This run uses the ASAP7 PDK with modified .lib files. The gates' delay, capacitance and power values were changed, so the results differ from those of the original ASAP7. The other PDK files (.lef, .gds, wire RC) are unchanged.

## config.mk

```make
export PLATFORM = asap7
export DESIGN_NAME = rr_arbiter8
export DESIGN_NICKNAME = d
export VERILOG_FILES = /design/src/rtl/rr_arbiter8.sv
export SDC_FILE = /design/constraint.sdc
export NUM_CORES = 1
export LEC_CHECK = 0
export BC_NLDM_LIB_FILES = /design/modified/asap7sc7p5t_AO_RVT_FF_nldm_211120.lib /design/modified/asap7sc7p5t_INVBUF_RVT_FF_nldm_220122.lib /design/modified/asap7sc7p5t_OA_RVT_FF_nldm_211120.lib /design/modified/asap7sc7p5t_SIMPLE_RVT_FF_nldm_211120.lib /design/modified/asap7sc7p5t_SEQ_RVT_FF_nldm_220123.lib
export BUFFER_PORTS_ARGS = -buffer_cell BUFx2_ASAP7_75t_R
export CAP_MARGIN = 25
export CORE_MARGIN = 1
export CORE_UTILIZATION = 65
export CORNER = BC
export CTS_CLUSTER_DIAMETER = 8
export DETAILED_ROUTE_END_ITERATION = 16
export PLACE_DENSITY = 0.95
export REMOVE_ABC_BUFFERS = 1
export SLEW_MARGIN = 0
export SYNTH_ARGS = -nofsm -noshare
export SYNTH_HDL_FRONTEND = slang
export SYNTH_SLANG_ARGS = --single-unit
```

## constraint.sdc

```tcl
# times in ps, capacitances in fF
create_clock -name sys_clk -period 635 [get_ports sys_clk]
set_input_delay 158.75 -clock sys_clk [delete_from_list [all_inputs] [get_ports sys_clk]]
set_output_delay 158.75 -clock sys_clk [all_outputs]
set_load 2 [all_outputs]
```

## src/rtl/rr_arbiter8.sv

```systemverilog
// rr_arbiter8: eight-way round-robin arbiter with a programmable hold limit.
// A 3-bit grant index is decoded to a one-hot grant vector. Every tenure ends
// when the grantee releases its request or reaches HOLD_MAX cycles.
module rr_arbiter8 #(
  parameter int unsigned HOLD_MAX = 16
) (
  input  logic       sys_clk,
  input  logic       sys_rst_n,
  input  logic [7:0] req,
  output logic [7:0] grant,
  output logic [2:0] grant_idx,
  output logic       grant_vld,
  output logic       timeout
);

  localparam int unsigned N_REQ = 8;
  localparam int unsigned IDX_W = 3;
  localparam int unsigned CNT_W = (HOLD_MAX > 2) ? $clog2(HOLD_MAX) : 1;
  localparam logic [CNT_W-1:0] HOLD_LAST = CNT_W'(HOLD_MAX - 1);

  typedef enum logic [0:0] {
    ST_IDLE = 1'b0,
    ST_BUSY = 1'b1
  } state_e;

  // Round-robin search result.
  typedef struct packed {
    logic             found;
    logic [IDX_W-1:0] idx;
  } pick_t;

  state_e           state_q, state_d;
  logic [IDX_W-1:0] grant_idx_q, grant_idx_d;
  logic [CNT_W-1:0] hold_cnt_q, hold_cnt_d;
  logic [IDX_W-1:0] last_q, last_d;
  logic [N_REQ-1:0] grant_q, grant_d;
  logic             grant_vld_q, grant_vld_d;
  logic             timeout_q, timeout_d;
  logic             tenure_timeout_c;
  pick_t            pick_c;

  // Search base+1 .. base+8 (mod 8); the first set request wins, so base itself
  // is considered last.
  function automatic pick_t rr_pick(input logic [N_REQ-1:0] r,
                                    input logic [IDX_W-1:0] base);
    pick_t            p;
    logic [IDX_W-1:0] cand;
    p.found = 1'b0;
    p.idx   = base;
    for (int k = 1; k <= int'(N_REQ); k++) begin
      cand = base + IDX_W'(k);
      if (!p.found && r[cand]) begin
        p.found = 1'b1;
        p.idx   = cand;
      end
    end
    return p;
  endfunction

  // 3-to-8 decode of the grant index.
  function automatic logic [N_REQ-1:0] dec3to8(input logic [IDX_W-1:0] idx);
    return N_REQ'(1) << idx;
  endfunction

  // State register and all datapath flops; reset is asynchronous.
  always_ff @(posedge sys_clk or negedge sys_rst_n) begin
    if (!sys_rst_n) begin
      state_q     <= ST_IDLE;
      grant_idx_q <= '0;
      hold_cnt_q  <= '0;
      last_q      <= IDX_W'(N_REQ - 1);
      grant_q     <= '0;
      grant_vld_q <= 1'b0;
      timeout_q   <= 1'b0;
    end else begin
      state_q     <= state_d;
      grant_idx_q <= grant_idx_d;
      hold_cnt_q  <= hold_cnt_d;
      last_q      <= last_d;
      grant_q     <= grant_d;
      grant_vld_q <= grant_vld_d;
      timeout_q   <= timeout_d;
    end
  end

  // Search base: the stored pointer when idle, the current grantee when busy.
  always_comb begin
    pick_c = rr_pick(req, (state_q == ST_BUSY) ? grant_idx_q : last_q);
  end

  // Next-state, grant index, hold counter and round-robin pointer.
  always_comb begin
    state_d          = state_q;
    grant_idx_d      = grant_idx_q;
    hold_cnt_d       = hold_cnt_q;
    last_d           = last_q;
    tenure_timeout_c = 1'b0;
    case (state_q)
      ST_IDLE: begin
        if (pick_c.found) begin
          state_d     = ST_BUSY;
          grant_idx_d = pick_c.idx;
          hold_cnt_d  = '0;
        end
      end
      ST_BUSY: begin
        if (!req[grant_idx_q]) begin
          // Release: the grantee cannot win again since its request is low.
          last_d     = grant_idx_q;
          hold_cnt_d = '0;
          if (pick_c.found) begin
            grant_idx_d = pick_c.idx;
          end else begin
            state_d = ST_IDLE;
          end
        end else if (hold_cnt_q == HOLD_LAST) begin
          // Hold limit: a sole requester wins its own re-arbitration.
          last_d           = grant_idx_q;
          tenure_timeout_c = 1'b1;
          grant_idx_d      = pick_c.idx;
          hold_cnt_d       = '0;
        end else begin
          hold_cnt_d = hold_cnt_q + CNT_W'(1);
        end
      end
      default: begin
        state_d = ST_IDLE;
      end
    endcase
  end

  // Registered outputs derived from the next state, so grant and index move together.
  always_comb begin
    grant_vld_d = (state_d == ST_BUSY);
    grant_d     = grant_vld_d ? dec3to8(grant_idx_d) : '0;
    timeout_d   = tenure_timeout_c;
  end

  assign grant     = grant_q;
  assign grant_idx = grant_idx_q;
  assign grant_vld = grant_vld_q;
  assign timeout   = timeout_q;

endmodule

```

## asap7_excerpts/config.mk

```make
# Some lines of asap7/config.mk
# The design's config.mk overrides what is set with ?=.
export DONT_USE_CELLS          = *x1p*_ASAP7* *xp*_ASAP7*
export DONT_USE_CELLS          += SDF* ICG*
export PLACE_DENSITY ?= 0.60
export MIN_ROUTING_LAYER       ?= M2
export MIN_CLK_ROUTING_LAYER   ?= M4
export MAX_ROUTING_LAYER       ?= M7
```

## asap7_excerpts/tech.lef

```lef
# Some lines of asap7/lef/asap7_tech_1x_201209.lef
LAYER M1
  TYPE ROUTING ;
  DIRECTION VERTICAL ;
  PITCH 0.036 ;
  WIDTH 0.018 ;
END M1
LAYER M2
  TYPE ROUTING ;
  DIRECTION HORIZONTAL ;
  WIDTH 0.018 ;
  PITCH 0.045 0.036 ;
END M2
LAYER M3
  TYPE ROUTING ;
  DIRECTION VERTICAL ;
  PITCH 0.036 ;
  WIDTH 0.018 ;
END M3
LAYER M4
  TYPE ROUTING ;
  DIRECTION HORIZONTAL ;
  PITCH 0.048 ;
  WIDTH 0.024 ;
END M4
LAYER M5
  TYPE ROUTING ;
  DIRECTION VERTICAL ;
  PITCH 0.048 ;
  WIDTH 0.024 ;
END M5
LAYER M6
  TYPE ROUTING ;
  DIRECTION HORIZONTAL ;
  PITCH 0.064 ;
  WIDTH 0.032 ;
END M6
LAYER M7
  TYPE ROUTING ;
  DIRECTION VERTICAL ;
  PITCH 0.064 ;
  WIDTH 0.032 ;
  TYPE ROUTING ;
  DIRECTION VERTICAL ;
END M7
# Some lines of asap7/lef/asap7sc7p5t_28_R_1x_220121a.lef
SITE asap7sc7p5t
  CLASS CORE ;
  SIZE 0.054 BY 0.270 ;
END asap7sc7p5t
```

## asap7_excerpts/setRC.tcl

```tcl
# Some lines of asap7/setRC.tcl
# Resistance in kohm and capacitance in fF, per um of wire. Final timing uses extracted values instead.
set_layer_rc -layer M2 -resistance 4.62311E-02 -capacitance 1.84542E-01
set_layer_rc -layer M3 -resistance 3.63251E-02 -capacitance 1.53955E-01
set_layer_rc -layer M4 -resistance 2.03083E-02 -capacitance 1.89434E-01
set_layer_rc -layer M5 -resistance 1.93005E-02 -capacitance 1.71593E-01
set_layer_rc -layer M6 -resistance 1.18619E-02 -capacitance 1.76146E-01
set_layer_rc -layer M7 -resistance 1.25311E-02 -capacitance 1.47030E-01
set_wire_rc -signal -resistance 3.23151E-02 -capacitance 1.73323E-01
set_wire_rc -clock -resistance 5.13971E-02 -capacitance 1.44549E-01
```

## asap7_excerpts/modified/cells.lib

```liberty
/* modified .lib (not the original values) */
/* An excerpt, not the whole library; the values are the modified ones that the flow read. Cells:
   for some kinds of gate, the type with the most total area after synthesis of run 1. It also
   covers part of the worst setup path after synthesis of run 1. Some of that path's arcs have their
   delay table, with only the index points near the path's slews and loads. Further tables are
   examples, with their first few index points only. Units and nominal conditions, the same in each
   file, are given once. Everything else is left out. */
/* /design/modified/asap7sc7p5t_AO_RVT_FF_nldm_211120.lib (modified) */
library (asap7sc7p5t_AO_RVT_FF_nldm_211120) {
  delay_model : table_lookup;
  capacitive_load_unit (1,ff);
  leakage_power_unit : "1pW";
  time_unit : "1ps";
  voltage_unit : "1V";
  nom_voltage : 0.77;
  lu_table_template (delay_template_7x7_x1) {
    variable_1 : input_net_transition;
    variable_2 : total_output_net_capacitance;
  }
  power_lut_template (power_template_7x7_x1) {
    variable_1 : input_transition_time;
    variable_2 : total_output_net_capacitance;
  }
  cell (AO211x2_ASAP7_75t_R) {
    area : 0.23328;
    leakage_power () {
      value : 78.5837;
    }
    pin (Y) {
      direction : output;
      function : "(A1 * A2) + (B) + (C)";
      internal_power () {
        related_pin : "C";
        when : "(!A1 * !A2 * !B)";
        rise_power (power_template_7x7_x1) {
          index_1 ("5, 10");
          index_2 ("1.44, 2.88");
          values ( \
            "0.242226, 0.254122", \
            "0.228202, 0.239229" \
          );
        }
      }
    }
    pin (A1) {
      direction : input;
      capacitance : 0.779251;
    }
    pin (A2) {
      direction : input;
      capacitance : 0.738414;
    }
    pin (B) {
      direction : input;
      capacitance : 0.704952;
    }
    pin (C) {
      direction : input;
      capacitance : 0.736371;
    }
  }
  cell (AO31x2_ASAP7_75t_R) {
    area : 0.23328;
    pin (Y) {
      direction : output;
      function : "(A1 * A2 * A3) + (B)";
      timing () {
        related_pin : "A1";
        timing_sense : positive_unate;
        timing_type : combinational;
        cell_fall (delay_template_7x7_x1) {
          index_1 ("5, 10, 20");
          index_2 ("1.44, 2.88, 5.76");
          values ( \
            "8.92289, 10.416, 12.9726", \
            "9.6868, 11.1638, 13.7198", \
            "10.9508, 12.4515, 15.0491" \
          );
        }
      }
    }
    pin (A1) {
      direction : input;
      capacitance : 0.964556;
    }
    pin (A2) {
      direction : input;
      capacitance : 0.902983;
    }
    pin (A3) {
      direction : input;
      capacitance : 0.895128;
    }
    pin (B) {
      direction : input;
      capacitance : 0.776857;
    }
  }
}
/* /design/modified/asap7sc7p5t_INVBUF_RVT_FF_nldm_220122.lib (modified) */
library (asap7sc7p5t_INVBUF_RVT_FF_nldm_211120) {
  lu_table_template (delay_template_7x7_x1) {
    variable_1 : input_net_transition;
    variable_2 : total_output_net_capacitance;
  }
  cell (BUFx2_ASAP7_75t_R) {
    area : 0.0729;
    leakage_power () {
      value : 33.0519;
    }
    pin (Y) {
      direction : output;
      function : "A";
      timing () {
        related_pin : "A";
        timing_sense : positive_unate;
        timing_type : combinational;
        cell_fall (delay_template_7x7_x1) {
          index_1 ("5, 10");
          index_2 ("2.88, 5.76");
          values ( \
            "9.20724, 11.4584", \
            "10.1746, 12.4085" \
          );
        }
      }
    }
    pin (A) {
      direction : input;
      capacitance : 0.507797;
    }
  }
  cell (INVx1_ASAP7_75t_R) {
    area : 0.04374;
    leakage_power () {
      value : 14.025;
    }
    pin (Y) {
      direction : output;
      function : "!A";
    }
    pin (A) {
      direction : input;
      capacitance : 0.731576;
    }
  }
  cell (INVx4_ASAP7_75t_R) {
    area : 0.08748;
    pin (Y) {
      direction : output;
      function : "!A";
      timing () {
        related_pin : "A";
        timing_sense : negative_unate;
        timing_type : combinational;
        cell_fall (delay_template_7x7_x1) {
          index_1 ("10, 20, 40");
          index_2 ("2.88, 5.76, 11.52");
          values ( \
            "3.6876, 5.0899, 7.33876", \
            "4.63457, 6.46385, 9.28194", \
            "5.79894, 8.27015, 12.031" \
          );
        }
      }
    }
    pin (A) {
      direction : input;
      capacitance : 2.77483;
    }
  }
}
/* /design/modified/asap7sc7p5t_OA_RVT_FF_nldm_211120.lib (modified) */
library (asap7sc7p5t_OA_RVT_FF_nldm_211120) {
  lu_table_template (delay_template_7x7_x1) {
    variable_1 : input_net_transition;
    variable_2 : total_output_net_capacitance;
  }
  power_lut_template (power_template_7x7_x1) {
    variable_1 : input_transition_time;
    variable_2 : total_output_net_capacitance;
  }
  cell (OA21x2_ASAP7_75t_R) {
    area : 0.10206;
    leakage_power () {
      value : 88.7947;
    }
    pin (Y) {
      direction : output;
      function : "(A1 * B) + (A2 * B)";
      timing () {
        related_pin : "A1";
        timing_sense : positive_unate;
        timing_type : combinational;
        cell_rise (delay_template_7x7_x1) {
          index_1 ("5, 10");
          index_2 ("1.44, 2.88, 5.76");
          values ( \
            "10.0993, 11.7333, 14.5323", \
            "11.0429, 12.6774, 15.4742" \
          );
        }
      }
      internal_power () {
        related_pin : "B";
        when : "(!A1 * A2)";
        rise_power (power_template_7x7_x1) {
          index_1 ("5, 10");
          index_2 ("1.44, 2.88, 5.76");
          values ( \
            "0.276375, 0.289165, 0.303418", \
            "0.268865, 0.280806, 0.295816" \
          );
        }
      }
    }
    pin (A1) {
      direction : input;
      capacitance : 0.698743;
    }
    pin (A2) {
      direction : input;
      capacitance : 0.732794;
    }
    pin (B) {
      direction : input;
      capacitance : 0.719043;
    }
  }
}
/* /design/modified/asap7sc7p5t_SIMPLE_RVT_FF_nldm_211120.lib (modified) */
library (asap7sc7p5t_SIMPLE_RVT_FF_nldm_250407) {
  lu_table_template (delay_template_7x7) {
    variable_1 : input_net_transition;
    variable_2 : total_output_net_capacitance;
  }
  cell (AND2x4_ASAP7_75t_R) {
    area : 0.1458;
    pin (Y) {
      direction : output;
      function : "(A * B)";
      timing () {
        related_pin : "A";
        timing_sense : positive_unate;
        timing_type : combinational;
        cell_fall (delay_template_7x7) {
          index_1 ("5, 10, 20");
          index_2 ("2.88, 5.76, 11.52");
          values ( \
            "9.56217, 11.057, 13.6143", \
            "10.7002, 12.1953, 14.7541", \
            "12.9134, 14.4073, 16.9687" \
          );
        }
      }
    }
    pin (A) {
      direction : input;
      capacitance : 0.925198;
    }
    pin (B) {
      direction : input;
      capacitance : 0.891586;
    }
  }
  cell (AND4x1_ASAP7_75t_R) {
    area : 0.10206;
    cell_leakage_power : 21.9056;
    leakage_power () {
      value : 21.9056;
    }
    pin (Y) {
      direction : output;
      function : "(A * B * C * D)";
    }
    pin (A) {
      direction : input;
      capacitance : 0.539224;
    }
    pin (B) {
      direction : input;
      capacitance : 0.503364;
    }
    pin (C) {
      direction : input;
      capacitance : 0.501931;
    }
    pin (D) {
      direction : input;
      capacitance : 0.516646;
    }
  }
  cell (NAND2x1_ASAP7_75t_R) {
    area : 0.08748;
    cell_leakage_power : 35.7812;
    leakage_power () {
      value : 35.7812;
    }
    pin (Y) {
      direction : output;
      function : "(!A) + (!B)";
      timing () {
        related_pin : "A";
        timing_sense : negative_unate;
        timing_type : combinational;
        cell_rise (delay_template_7x7) {
          index_1 ("5, 10");
          index_2 ("0.72, 1.44, 2.88");
          values ( \
            "5.89375, 7.41547, 10.3735", \
            "7.13942, 8.67023, 11.6484" \
          );
        }
      }
    }
    pin (A) {
      direction : input;
      capacitance : 1.23004;
    }
    pin (B) {
      direction : input;
      capacitance : 1.23183;
    }
  }
  cell (NOR2x1_ASAP7_75t_R) {
    area : 0.08748;
    cell_leakage_power : 17.8904;
    leakage_power () {
      value : 17.8904;
    }
    pin (Y) {
      direction : output;
      function : "(!A * !B)";
    }
    pin (A) {
      direction : input;
      capacitance : 1.01318;
    }
    pin (B) {
      direction : input;
      capacitance : 1.0269;
    }
  }
  cell (NOR3x2_ASAP7_75t_R) {
    area : 0.2916;
    pin (Y) {
      direction : output;
      function : "(!A * !B * !C)";
      timing () {
        related_pin : "A";
        timing_sense : negative_unate;
        timing_type : combinational;
        cell_rise (delay_template_7x7) {
          index_1 ("10, 20");
          index_2 ("2.88, 5.76");
          values ( \
            "8.44591, 11.7037", \
            "10.3962, 14.0979" \
          );
        }
      }
    }
    pin (A) {
      direction : input;
      capacitance : 2.69744;
    }
    pin (B) {
      direction : input;
      capacitance : 2.63696;
    }
    pin (C) {
      direction : input;
      capacitance : 2.44765;
    }
  }
  cell (OR3x1_ASAP7_75t_R) {
    area : 0.08748;
    cell_leakage_power : 37.8595;
    leakage_power () {
      value : 37.8595;
    }
    pin (Y) {
      direction : output;
      function : "(A) + (B) + (C)";
    }
    pin (A) {
      direction : input;
      capacitance : 0.614473;
    }
    pin (B) {
      direction : input;
      capacitance : 0.576396;
    }
    pin (C) {
      direction : input;
      capacitance : 0.607492;
    }
  }
  cell (OR4x1_ASAP7_75t_R) {
    area : 0.10206;
    pin (Y) {
      direction : output;
      function : "(A) + (B) + (C) + (D)";
      timing () {
        related_pin : "B";
        timing_sense : positive_unate;
        timing_type : combinational;
        cell_fall (delay_template_7x7) {
          index_1 ("5, 10, 20");
          index_2 ("1.44, 2.88");
          values ( \
            "21.5627, 25.3711", \
            "22.3247, 26.1325", \
            "24.0525, 27.8621" \
          );
        }
      }
    }
    pin (A) {
      direction : input;
      capacitance : 0.617514;
    }
    pin (B) {
      direction : input;
      capacitance : 0.576826;
    }
    pin (C) {
      direction : input;
      capacitance : 0.575594;
    }
    pin (D) {
      direction : input;
      capacitance : 0.592616;
    }
  }
  cell (TIEHIx1_ASAP7_75t_R) {
    area : 0.04374;
    cell_leakage_power : 0.33729;
    leakage_power () {
      value : 0.33729;
    }
    pin (H) {
      direction : output;
      function : "1";
    }
  }
  cell (XNOR2x1_ASAP7_75t_R) {
    area : 0.17496;
    cell_leakage_power : 94.3782;
    leakage_power () {
      value : 94.3782;
    }
    pin (Y) {
      direction : output;
      function : "(A * B) + (!A * !B)";
      timing () {
        related_pin : "A";
        timing_sense : non_unate;
        timing_type : combinational;
        cell_rise (delay_template_7x7) {
          index_1 ("5, 10, 20");
          index_2 ("0.72, 1.44, 2.88");
          values ( \
            "4.81871, 6.10628, 8.58052", \
            "5.83801, 7.10132, 9.57353", \
            "7.44744, 9.01355, 11.6552" \
          );
        }
      }
    }
    pin (A) {
      direction : input;
      capacitance : 1.31135;
    }
    pin (B) {
      direction : input;
      capacitance : 1.32541;
    }
  }
}
/* /design/modified/asap7sc7p5t_SEQ_RVT_FF_nldm_220123.lib (modified) */
library (asap7sc7p5t_SEQ_RVT_FF_nldm_220123) {
  lu_table_template (delay_template_7x7) {
    variable_1 : input_net_transition;
    variable_2 : total_output_net_capacitance;
  }
  power_lut_template (passive_power_template_7x1) {
    variable_1 : input_transition_time;
  }
  cell (DFFASRHQNx1_ASAP7_75t_R) {
    area : 0.37908;
    leakage_power () {
      value : 143.003;
    }
    pin (QN) {
      direction : output;
      function : "IQN";
      timing () {
        related_pin : "CLK";
        timing_sense : non_unate;
        timing_type : rising_edge;
        cell_rise (delay_template_7x7) {
          index_1 ("5, 10");
          index_2 ("0.72, 1.44, 2.88");
          values ( \
            "36.9439, 40.4758, 46.3054", \
            "38.459, 42.001, 47.8334" \
          );
        }
      }
    }
    pin (CLK) {
      direction : input;
      capacitance : 0.508184;
      internal_power () {
        when : "(!D * !RESETN * !SETN * !QN)";
        rise_power (passive_power_template_7x1) {
          index_1 ("5, 10");
          values ( \
            "0.31443, 0.30988" \
          );
        }
      }
    }
    pin (D) {
      direction : input;
      capacitance : 0.629663;
    }
    pin (RESETN) {
      direction : input;
      capacitance : 0.810938;
    }
    pin (SETN) {
      direction : input;
      capacitance : 1.1761;
    }
    ff (IQN,IQNN) {
      clear : "!SETN";
      clocked_on : "CLK";
      next_state : "!D";
      preset : "!RESETN";
    }
  }
}
```

The following results are with the modified .lib, not the original.
# Use of the excerpt's cells after synthesis of run 1
[synth_cell_usage]
columns = ["cell_type", "n", "area_um2"]
rows = [
  ["DFFASRHQNx1", 20, 7.582],
  ["AO211x2", 9, 2.100],
  ["OA21x2", 20, 2.041],
  ["AND4x1", 14, 1.429],
  ["NAND2x1", 14, 1.225],
  ["INVx1", 24, 1.050],
  ["BUFx2", 14, 1.021],
  ["NOR2x1", 9, 0.787],
  ["OR3x1", 8, 0.700],
  ["AO31x2", 2, 0.467],
  ["AND2x4", 3, 0.437],
  ["OR4x1", 4, 0.408],
  ["NOR3x2", 1, 0.292],
  ["INVx4", 3, 0.262],
  ["XNOR2x1", 1, 0.175],
  ["TIEHIx1", 1, 0.044],
  ["other types (27)", 111, 12.320],
  ["all cells", 258, 32.338],
]

# Cell delays on the worst setup path before layout of run 1
# No wires, ideal clock.
[synth_path_start]
kind = "input to register"
port_arrival_ps = 158.8
[synth_path_arcs]
columns = ["cell_type", "pins", "edges", "in_slew_ps", "load_cap_fF", "cell_delay_ps"]
rows = [
  ["BUFx2", "A to Y", "fall to fall", 0.0, 4.80, 9.8],
  ["AND4x1", "A to Y", "fall to fall", 8.8, 0.58, 7.5],
  ["OR4x1", "B to Y", "fall to fall", 4.0, 2.44, 24.0],
  ["OR3x2", "A to Y", "fall to fall", 15.0, 3.22, 23.4],
  ["OR3x2", "C to Y", "fall to fall", 12.0, 5.05, 26.0],
  ["NOR3x2", "A to Y", "fall to rise", 15.6, 5.41, 12.6],
  ["INVx4", "A to Y", "rise to fall", 19.5, 3.66, 5.1],
  ["AND2x4", "A to Y", "fall to fall", 6.0, 1.70, 9.2],
  ["AO31x2", "A1 to Y", "fall to fall", 3.8, 4.74, 11.9],
  ["INVx4", "A to Y", "fall to rise", 10.0, 2.64, 4.0],
  ["AND3x2", "B to Y", "rise to rise", 4.5, 0.63, 12.6],
]
[synth_path_end]
t_arrival_ps = 304.8
t_required_ps = 620.5
path_slack_ps = 315.6

The following results are with the modified .lib, not the original.
==> flow_summary.yaml, run 1 <==
outcome:
  status: "completed"
timing:
  period_minus_slack_ps: 343
  finalHoldViolCount: 0
  fin_ws_ps: 292
  max_freq_mhz: 2920
  worst_pin_slew_ps: 142
  rsz0062_at_grt: "false"
  fin_crit_sh_pct: 54.0
  final-max-slew-violation-count: 0
  setup_viol: 0
  slew_headroom_pct: 55.5
  setup_tns_ps: 0
  skew_ps: 2.61
clock_tree:
  ctsHtreeMaxLevel: 1
  cts_buffer_depth: 2
  cts_setup_buffers: 0
  ctsHoldBuffers: 0
  cts-root-buf: "BUFx2"
  cts.sinks: 20
  cts_tree: "done"
  clkLatencyLatePin_ps: 21
  cts-resized-gates: 0
  cts_made_buffers: 3
  clkTransAtPathRegs_ps: 16
floorplanning:
  die-area_sq_um: 82.0
  ios: 23
  start_util_pct: 68.2
  fp.dieW_um: 9.05
  rows: 25
  core_sq_um: 47.4
  die_h_um: 9.05
hold_path:
  min_to: "hold_cnt_q[3]$_DFFE_PN0P_"
  min-delay-start: "hold_cnt_q[3]$_DFFE_PN0P_"
  hp-class: "reg2reg"
  min_delay_path_depth: 1
placement:
  pre_cts_slack_ps: 299
  placedCellCount: 332
  place.detailed.hpwl_um: 478
  place_congestion: 0.527
  portBuffers: 22
drt:
  ant_nets: 0
  wl_m2_um: 189
  firstDrtPassIters: 4
  dr.first_iter.drc_count: 56
  drc: 0
  wl_m3_um: 323
  route.m4.wl_um: 79
  post_drt_wl_per_cell_um: 1.83
  drt-total-wl_um: 614
  viasPerCell: 7.64
  num_vias: 2568
global_routing:
  use_m4_pct: 1.60
  grt.overflow.total: 0
  grt-busiest-layer: "M3"
  grt_max_degree: 31
  grt_pass1_wl_mm: 1.02
  track_usage_pct: 9.67
  grtUsagem3_pct: 21.5
  m2_usage_pct: 20.9
  grt_pass1_vias: 2265
synth:
  netlist_area_sq_um: 32.3
  synth_seq_area_share_pct: 23.4
  synth_cell_type_count: 43
  synth_seq_cells: 20
  syn_avg_cell_area_sq_um: 0.125
  ys_warn_count: 1
  synthCells: 258
critical_path:
  cp.arrival_ps: 351
  r2r_slack_ps: 292
  crit_fanout: 30
  crit_type: "reg2reg"
  reg2regPathDepth: 12
  critPathRequiredTime_ps: 643
  critPathLaunchType: "register"
  r2r-start: "grant_vld$_DFF_PN0_"
  cp-end-kind: "register"
  rr_endpoint: "grant[5]$_DFF_PN0_"
final_layout:
  layout.cells.non_filler: 336
  syn2layout_area_growth_pct: 8.25
  final_nets: 297
  multi_input_area_sq_um: 21.8
  final_layout_size_suffix_gt1_share_pct: 38.8
  fillers: 217
  antenna_cells: 0
  final-seq-area_sq_um: 7.58
job:
  drv_cap: 0
cells in the final DEF (no fill, tap or decap), types with 2 or more instances in the layout:
master       Yosys  final
INVx1           24     24
INVx3            1      2
AND2x2           8      8
AND3x1          12     12
NOR2x1           9      9
OR3x2            2      2
AND2x4           3      3
OA21x2          20     20
BUFx2           14     25
AND3x2           6      6
INVx4            3      3
NAND2x1         14     14
AO211x2          9      9
NOR3x1           4      4
OR4x1            4      4
AO221x1          5      5
TIEHIx1          1     20
AO21x1          24     24
AO31x2           2      2
AO22x1           2      2
OR3x1            8      8
OA211x2         16     16
OAI21x1          5      5
AOI21x1          5      5
OR2x2            7      7
DFFASRHQNx1     20     20
AND4x1          14     14
cells in the mapped netlist, drive strengths merged:
master | n | area, sq um
AOI22 | 1 | 0.146
OA33 | 1 | 0.146
OA221 | 1 | 0.233
AND3 | 18 | 1.66
INV | 28 | 1.39
TIEHI | 1 | 0.0437
AOI21 | 5 | 0.583
AND2 | 11 | 1.14
DFFASRHQN | 20 | 7.58
XOR2 | 1 | 0.160
NOR3 | 5 | 0.933
NAND2 | 15 | 1.37
NAND3 | 1 | 0.160
XNOR2 | 2 | 0.335
AO221 | 5 | 0.729
AO211 | 9 | 2.10
OA31 | 1 | 0.219
AND4 | 14 | 1.43
OAI21 | 5 | 0.583
AO22 | 2 | 0.262
NOR2 | 9 | 0.787
AO21 | 24 | 2.10
OR2 | 7 | 0.612
OR3 | 10 | 0.904
OA22 | 1 | 0.146
AOI211 | 1 | 0.175
OR4 | 4 | 0.408
AO31 | 2 | 0.467
OA211 | 16 | 1.87
AND5 | 1 | 0.117
OA21 | 20 | 2.04
BUF | 17 | 1.52
registers in the layout (all words and copies together), names as in the netlist:
name	flops
grant	8
grant_idx	3
grant_vld	1
hold_cnt_q	4
last_q	3
timeout	1
per-layer routing:
layer  up-vias  part of all wire [%]
M7           -                     0
M6           0                     0
M5           0                   3.4
M4          29                    13
M3         231                    53
M2        1331                    31
M1         977                     -
logic make-up after synthesis:
| kind of cell | count (synthesis) | share of synthesized area (%) |
|---|---|---|
| other | 1 | 0.135 |
| xor gates and xnor gates | 3 | 1.53 |
| DFF | 20 | 23.4 |
| buffers and inverters | 45 | 8.97 |
| AOI/OAI and AO/OA | 94 | 36.5 |
| and+or+nand+nor | 95 | 29.4 |
worst max path at each step:
stage | end | cells after the start | startpoint
global route | grant[3]$_DFF_PN0_ | 12 | grant_vld$_DFF_PN0_
global placement | grant[1]$_DFF_PN0_ | 12 | req[0]
finish | grant[5]$_DFF_PN0_ | 12 | grant_vld$_DFF_PN0_
detailed placement | grant[2]$_DFF_PN0_ | 12 | req[0]
floorplan | grant[5]$_DFF_PN0_ | 10 | req[0]
CTS | grant[2]$_DFF_PN0_ | 12 | grant_vld$_DFF_PN0_
area by class of cell:
class	instances	share of cell area (%)
Tap cell	50	4.16
Clock buffer	3	0.625
Clock inverter	1	0.208
Tie cell	20	2.50
Sequential cell	20	21.7
Inverter	28	3.96
Timing Repair Buffer	22	4.58
Multi-Input combinational cell	192	62.3
critical path, stage by stage, from the launching register on:
cell         delay, ps
DFFASRHQNx1         95
NAND2x2             34
OAI21x1             35
AND4x1              16
OR4x1               27
OR3x2               25
OR3x2               27
NOR3x2              13
INVx4                5
AO21x1              11
OA21x2              12
INVx4                5
AND3x2              13
stage by stage:
stage	cell area (sq um)	utilization, %	hold slack (ps)
global route	35.0	73.9	41.2
detailed placement	34.7	73.3	39.6
floorplan	31.7	-	38.0
global placement	34.7	73.3	39.6
finish	35.0	73.9	39.9
CTS	35.0	73.9	39.7
Power of run 1 is not shown: default switching activity piles up to over one toggle a cycle in this logic, so the estimate is an artifact.
==> run 2, diff against run 1 <==
--- a/config.mk
+++ b/config.mk
@@ -9,11 +9,11 @@
 export BUFFER_PORTS_ARGS = -buffer_cell BUFx2_ASAP7_75t_R
 export CAP_MARGIN = 25
 export CORE_MARGIN = 1
-export CORE_UTILIZATION = 65
+export CORE_UTILIZATION = 60
 export CORNER = BC
 export CTS_CLUSTER_DIAMETER = 8
 export DETAILED_ROUTE_END_ITERATION = 16
-export PLACE_DENSITY = 0.95
+export PLACE_DENSITY = 0.89
 export REMOVE_ABC_BUFFERS = 1
 export SLEW_MARGIN = 0
 export SYNTH_ARGS = -nofsm -noshare
==> constraint.sdc (replaced) <==
# times in ps, capacitances in fF
create_clock -name sys_clk -period 330 [get_ports sys_clk]
set_input_delay 82.5 -clock sys_clk [delete_from_list [all_inputs] [get_ports sys_clk]]
set_output_delay 82.5 -clock sys_clk [all_outputs]
set_load 2 [all_outputs]
The following results are with the modified .lib, not the original.
==> flow_summary.yaml, run 2 (same netlist as run 1, synthesis figures left out) <==
floorplanning:
  fp.dieW_um: 9.34
  die_h_um: 9.34
  die-area_sq_um: 87.3
  rows: 26
  ios: 23
  start_util_pct: 63.2
  core_sq_um: 51.2
timing:
  final-max-slew-violation-count: 0
  skew_ps: 2.58
  period_minus_slack_ps: 279
  worst_pin_slew_ps: 86.9
  finalHoldViolCount: 0
  slew_headroom_pct: 72.9
  max_freq_mhz: 3580
  setup_viol: 0
  setup_tns_ps: 0
  rsz0062_at_grt: "false"
  fin_crit_sh_pct: 84.6
critical_path:
  cp.arrival_ps: 287
  critPathLaunchType: "register"
  crit_type: "reg2reg"
  reg2regPathDepth: 13
  r2r-start: "grant_vld$_DFF_PN0_"
  critPathRequiredTime_ps: 338
  critPathLaunch: "grant_vld$_DFF_PN0_"
  cp-end-kind: "register"
  crit_fanout: 30
global_routing:
  grt.overflow.total: 0
  grt_max_degree: 31
  grtUsagem3_pct: 19.7
  grt-busiest-layer: "M3"
  grt_pass1_vias: 2208
  m2_usage_pct: 19.5
  use_m4_pct: 1.69
  grt_pass1_wl_mm: 1.02
  track_usage_pct: 8.83
clock_tree:
  cts_tree: "done"
  clkTransAtPathRegs_ps: 16
  cts.sinks: 20
  ctsHoldBuffers: 0
  clkLatencyLatePin_ps: 21
  cts_made_buffers: 3
  cts_setup_buffers: 0
  cts-resized-gates: 0
  cts_buffer_depth: 2
  cts-root-buf: "BUFx2"
  ctsHtreeMaxLevel: 1
hold_path:
  min-delay-start: "hold_cnt_q[3]$_DFFE_PN0P_"
  min_delay_path_depth: 1
  hp-class: "reg2reg"
final_layout:
  syn2layout_area_growth_pct: 9.24
  largest_reg_flops: 8
  fillers: 283
  antenna_cells: 0
  final_nets: 300
  final_common_cell: "BUFx2"
  final-seq-area_sq_um: 7.58
  final_cell_mix: "25 x BUFx2, 24 x INVx1, 24 x AO21x1"
  multi_input_area_sq_um: 21.8
  final_layout_size_suffix_gt1_share_pct: 39.4
outcome:
  status: "completed"
drt:
  wl_m2_um: 202
  wl_m3_um: 336
  num_vias: 2500
  post_drt_wl_per_cell_um: 1.80
  drc: 0
  route.m4.wl_um: 66
  dr.first_iter.drc_count: 40
  drt-total-wl_um: 615
  firstDrtPassIters: 4
  viasPerCell: 7.33
  ant_nets: 0
job:
  drv_cap: 0
placement:
  place_congestion: 0.519
  place.detailed.hpwl_um: 486
  portBuffers: 22
## run 2: changes by cell type in the layout (fill, tap and decap cells not counted)
cell,delta
BUFx3,+3
## run 2: metal layers
layer / up-vias / share of wire [%]
M1: 982 / -
M2: 1333 / 33
M3: 173 / 55
M4: 12 / 11
M5: 0 / 1.6
M6: 0 / 0
M7: - / 0
## run 2: worst paths after layout
path                                                   to  slack (ps)
worst max-delay path                   grant[6]$_DFF_PN0_          51
worst min-delay path            hold_cnt_q[3]$_DFFE_PN0P_          40
worst max register to register         grant[6]$_DFF_PN0_          51
worst min register to register  hold_cnt_q[3]$_DFFE_PN0P_          40
max in group asynchronous           last_q[0]$_DFFE_PN1P_         249
min in group asynchronous          grant_idx[2]$_DFF_PN0_          57
## run 2: cell type report
type	count	area share [%]
multi-input combinational	192	61.7
tie	20	2.48
clock inverter	1	0.206
clock buffer	3	0.619
timing repair buffer	25	5.28
sequential	20	21.5
inverter	28	3.92
tap	52	4.29
## run 2: critical path: stages, from the launching register on
cell	delay, ps
DFFASRHQNx1	39
BUFx3	14
NAND2x2	18
OAI21x1	32
AND4x1	15
OR4x1	27
OR3x2	24
OR3x2	27
NOR3x2	13
INVx4	5
AND2x4	10
AO31x2	12
INVx4	4
AND3x2	13
## run 2: stage by stage
step                      hold slack [ps]  util, %  instances  area, sq um  setup slack (ps)
final                                40.3     69.0        341         35.3              51.0
after global routing                 42.3     69.0        341         35.3              45.0
after CTS                            41.1     69.0        341         35.3              57.3
after detailed placement             41.1     68.5        337         35.0              59.4
after global placement               39.6     68.5        337         35.0              63.3
after floorplan                      38.0        -        260         31.7              26.8
Power of run 2 is left out for the same reason.
==> run 3, diff against run 2 <==
--- a/config.mk
+++ b/config.mk
@@ -5,6 +5,7 @@
 export SDC_FILE = /design/constraint.sdc
 export NUM_CORES = 1
 export LEC_CHECK = 0
+export ABC_AREA = 1
 export BC_NLDM_LIB_FILES = /design/modified/asap7sc7p5t_AO_RVT_FF_nldm_211120.lib /design/modified/asap7sc7p5t_INVBUF_RVT_FF_nldm_220122.lib /design/modified/asap7sc7p5t_OA_RVT_FF_nldm_211120.lib /design/modified/asap7sc7p5t_SIMPLE_RVT_FF_nldm_211120.lib /design/modified/asap7sc7p5t_SEQ_RVT_FF_nldm_220123.lib
 export BUFFER_PORTS_ARGS = -buffer_cell BUFx2_ASAP7_75t_R
 export CAP_MARGIN = 25
==> constraint.sdc (replaced) <==
# times in ps, capacitances in fF
create_clock -name sys_clk -period 290 [get_ports sys_clk]
set_input_delay 72.5 -clock sys_clk [delete_from_list [all_inputs] [get_ports sys_clk]]
set_output_delay 72.5 -clock sys_clk [all_outputs]
set_load 2 [all_outputs]
The following results are with the modified .lib, not the original.
==> flow_summary.yaml, run 3 <==
outcome:
  status: "completed"
floorplanning:
  rows: 26
  die_h_um: 9.26
  fp.dieW_um: 9.26
  start_util_pct: 62.7
  core_sq_um: 50.4
  die-area_sq_um: 85.7
  ios: 23
critical_path:
  cp-end-kind: "register"
  cp_cell_sequence: "INVx3 > OAI21x1 > XNOR2x2 > NAND2x1 > AOI21x1 > AOI211x1 > BUFx3 > AND4x2 > INVx2 > NOR2x2 > AO21x1 > AOI21x1 > NOR2x2 > AND3x2"
  crit_type: "reg2reg"
  cp.arrival_ps: 272
  critPathRequiredTime_ps: 297
  slowest_stage: "DFFASRHQNx1"
  slowest_delay_ps: 60
  critPathLaunchType: "register"
  r2r-start: "grant_idx[1]$_DFF_PN0_"
  crit_fanout: 9
  critPathLaunch: "grant_idx[1]$_DFF_PN0_"
drt:
  post_drt_wl_per_cell_um: 1.63
  drc: 0
  firstDrtPassIters: 2
  viasPerCell: 6.71
  num_vias: 2464
  dr.first_iter.drc_count: 30
  drt-total-wl_um: 599
  ant_nets: 0
global_routing:
  grt_pass1_vias: 2212
  grt_pass1_wl_mm: 1.01
  grt.overflow.total: 0
  grt_max_degree: 21
  track_usage_pct: 8.85
synth:
  netlist_area_sq_um: 31.6
  ys.flop_type: "DFFASRHQNx1"
  synth_cell_type_count: 29
  synth_seq_area_share_pct: 24.0
  ys_async_sr_fraction_pct: 100
  synth.most_common_cell: "AOI21x1"
  yosys-top-cells-area: "DFFASRHQNx1 24%, AOI21x1 17%, OAI21x1 11%, NOR2x1 6.6%, INVx1 6.1%"
  synth_area_leader_cell: "DFFASRHQNx1"
  synth_seq_cells: 20
  synth_top_cells_by_count: "46 x AOI21x1, 44 x INVx1, 29 x OAI21x1"
  synth_top_area_share_pct: 24.0
  synthCells: 275
  syn_avg_cell_area_sq_um: 0.115
  ys_warn_count: 1
timing:
  period_minus_slack_ps: 265
  fin_crit_sh_pct: 91.4
  fin_ws_ps: 25.1
  rsz0062_at_grt: "false"
  max_freq_mhz: 3770
  setup_tns_ps: 0
  setup_viol: 0
  skew_ps: 2.06
  worst_pin_slew_ps: 51.4
  finalHoldViolCount: 0
  slew_headroom_pct: 83.9
  final-max-slew-violation-count: 0
clock_tree:
  cts_tree: "done"
  ctsHoldBuffers: 0
  cts_setup_buffers: 0
  clkTransAtPathRegs_ps: 15
  ctsHtreeMaxLevel: 1
  cts-root-buf: "BUFx2"
  cts_buffer_depth: 2
  cts-resized-gates: 0
  cts_made_buffers: 3
  cts.sinks: 20
  clkLatencyLatePin_ps: 20
final_layout:
  largest_reg_flops: 8
  fin_area_sq_um: 35.4
  final_layout_size_suffix_gt1_share_pct: 20.6
  syn2layout_area_growth_pct: 12.1
  final_common_cell: "AOI21x1"
  final_cell_mix: "46 x AOI21x1, 44 x INVx1, 29 x OAI21x1, 25 x BUFx2, 24 x NOR2x1"
  final_nets: 327
  fillers: 281
  antenna_cells: 0
placement:
  place.detailed.hpwl_um: 505
  place_area_sq_um: 35.2
  place_congestion: 0.512
  pre_cts_slack_ps: 31.9
  portBuffers: 22
hold_path:
  hp-class: "reg2reg"
  min-delay-start: "hold_cnt_q[3]$_DFFE_PN0P_"
job:
  drv_cap: 0
==> run 3: cell types whose count changed after synthesis, sizes merged, moves of 10 or more <==
cell / before / now
NAND2: 15 / 26
INV: 28 / 51
OAI21: 5 / 29
OR3: 10 / 0
AND4: 14 / 2
BUF: 17 / 7
NOR2: 9 / 26
OA21: 20 / 6
AOI21: 5 / 46
OA211: 16 / 0
==> run 3: worst max-delay path, delay by kind of cell (launching register included) <==
family                    cells  cell delay [ps]
AOI/OAI and AO/OA             5               55
and+or+nand+nor               5               74
DFF                           1               60
buffers and inverters         3               27
xor gates and xnor gates      1               28
==> run 3: final cells by class <==
cell class	instances	area (sq um)	share of cell area (%)
flip-flops and latches	20	7.58	21.4
repair buffers	25	1.87	5.27
inverters	51	2.36	6.67
well taps	52	1.52	4.28
tie cells	20	0.875	2.47
clock buffers	3	0.219	0.617
multi-input cells	196	21.0	59.3
==> run 3: cell families (layout without fill, tap and decap cells) <==
logic type / count (synthesis) / after routing / synth area share (%)
simple gates: 81 / 81 / 24.5
flops: 20 / 20 / 24.0
xor+xnor: 6 / 6 / 3.04
other cells: 1 / 20 / 0.138
compound gates: 109 / 109 / 38.9
buf+inv: 58 / 79 / 9.41
==> run 3: metrics by stage <==
stage / hold slack (ps) / instances / util [%]
6_report: 40.6 / 367 / 70.3
5_1_grt: 41.8 / 367 / 70.3
4_1_cts: 40.6 / 367 / 70.3
3_5_place_dp: 40.5 / 364 / 69.8
3_3_place_gp: 40.5 / 364 / 69.8
2_1_floorplan: 39.3 / 287 / -
==> run 3: path summary, 6_finish.rpt <==
check | cells past startpoint | slack (ps) | to
worst min register to register | 2 | 41 | hold_cnt_q[3]$_DFFE_PN0P_
worst min-delay path | 2 | 41 | hold_cnt_q[3]$_DFFE_PN0P_
max in group asynchronous | 1 | 211 | last_q[0]$_DFFE_PN1P_
worst max register to register | 14 | 25 | grant[2]$_DFF_PN0_
worst max-delay path | 14 | 25 | grant[2]$_DFF_PN0_
min in group asynchronous | 1 | 49 | hold_cnt_q[1]$_DFFE_PN0P_
==> run 3: per-layer routing <==
metal	vias to the layer above	global-route usage, %	wire [um]
M2	1313	20.6	213
M5	0	0.888	6
M4	13	1.79	58
M6	0	0	0
M1	970	-	-
M7	-	0	0
M3	168	19.1	321
Power of run 3 is left out for the same reason.
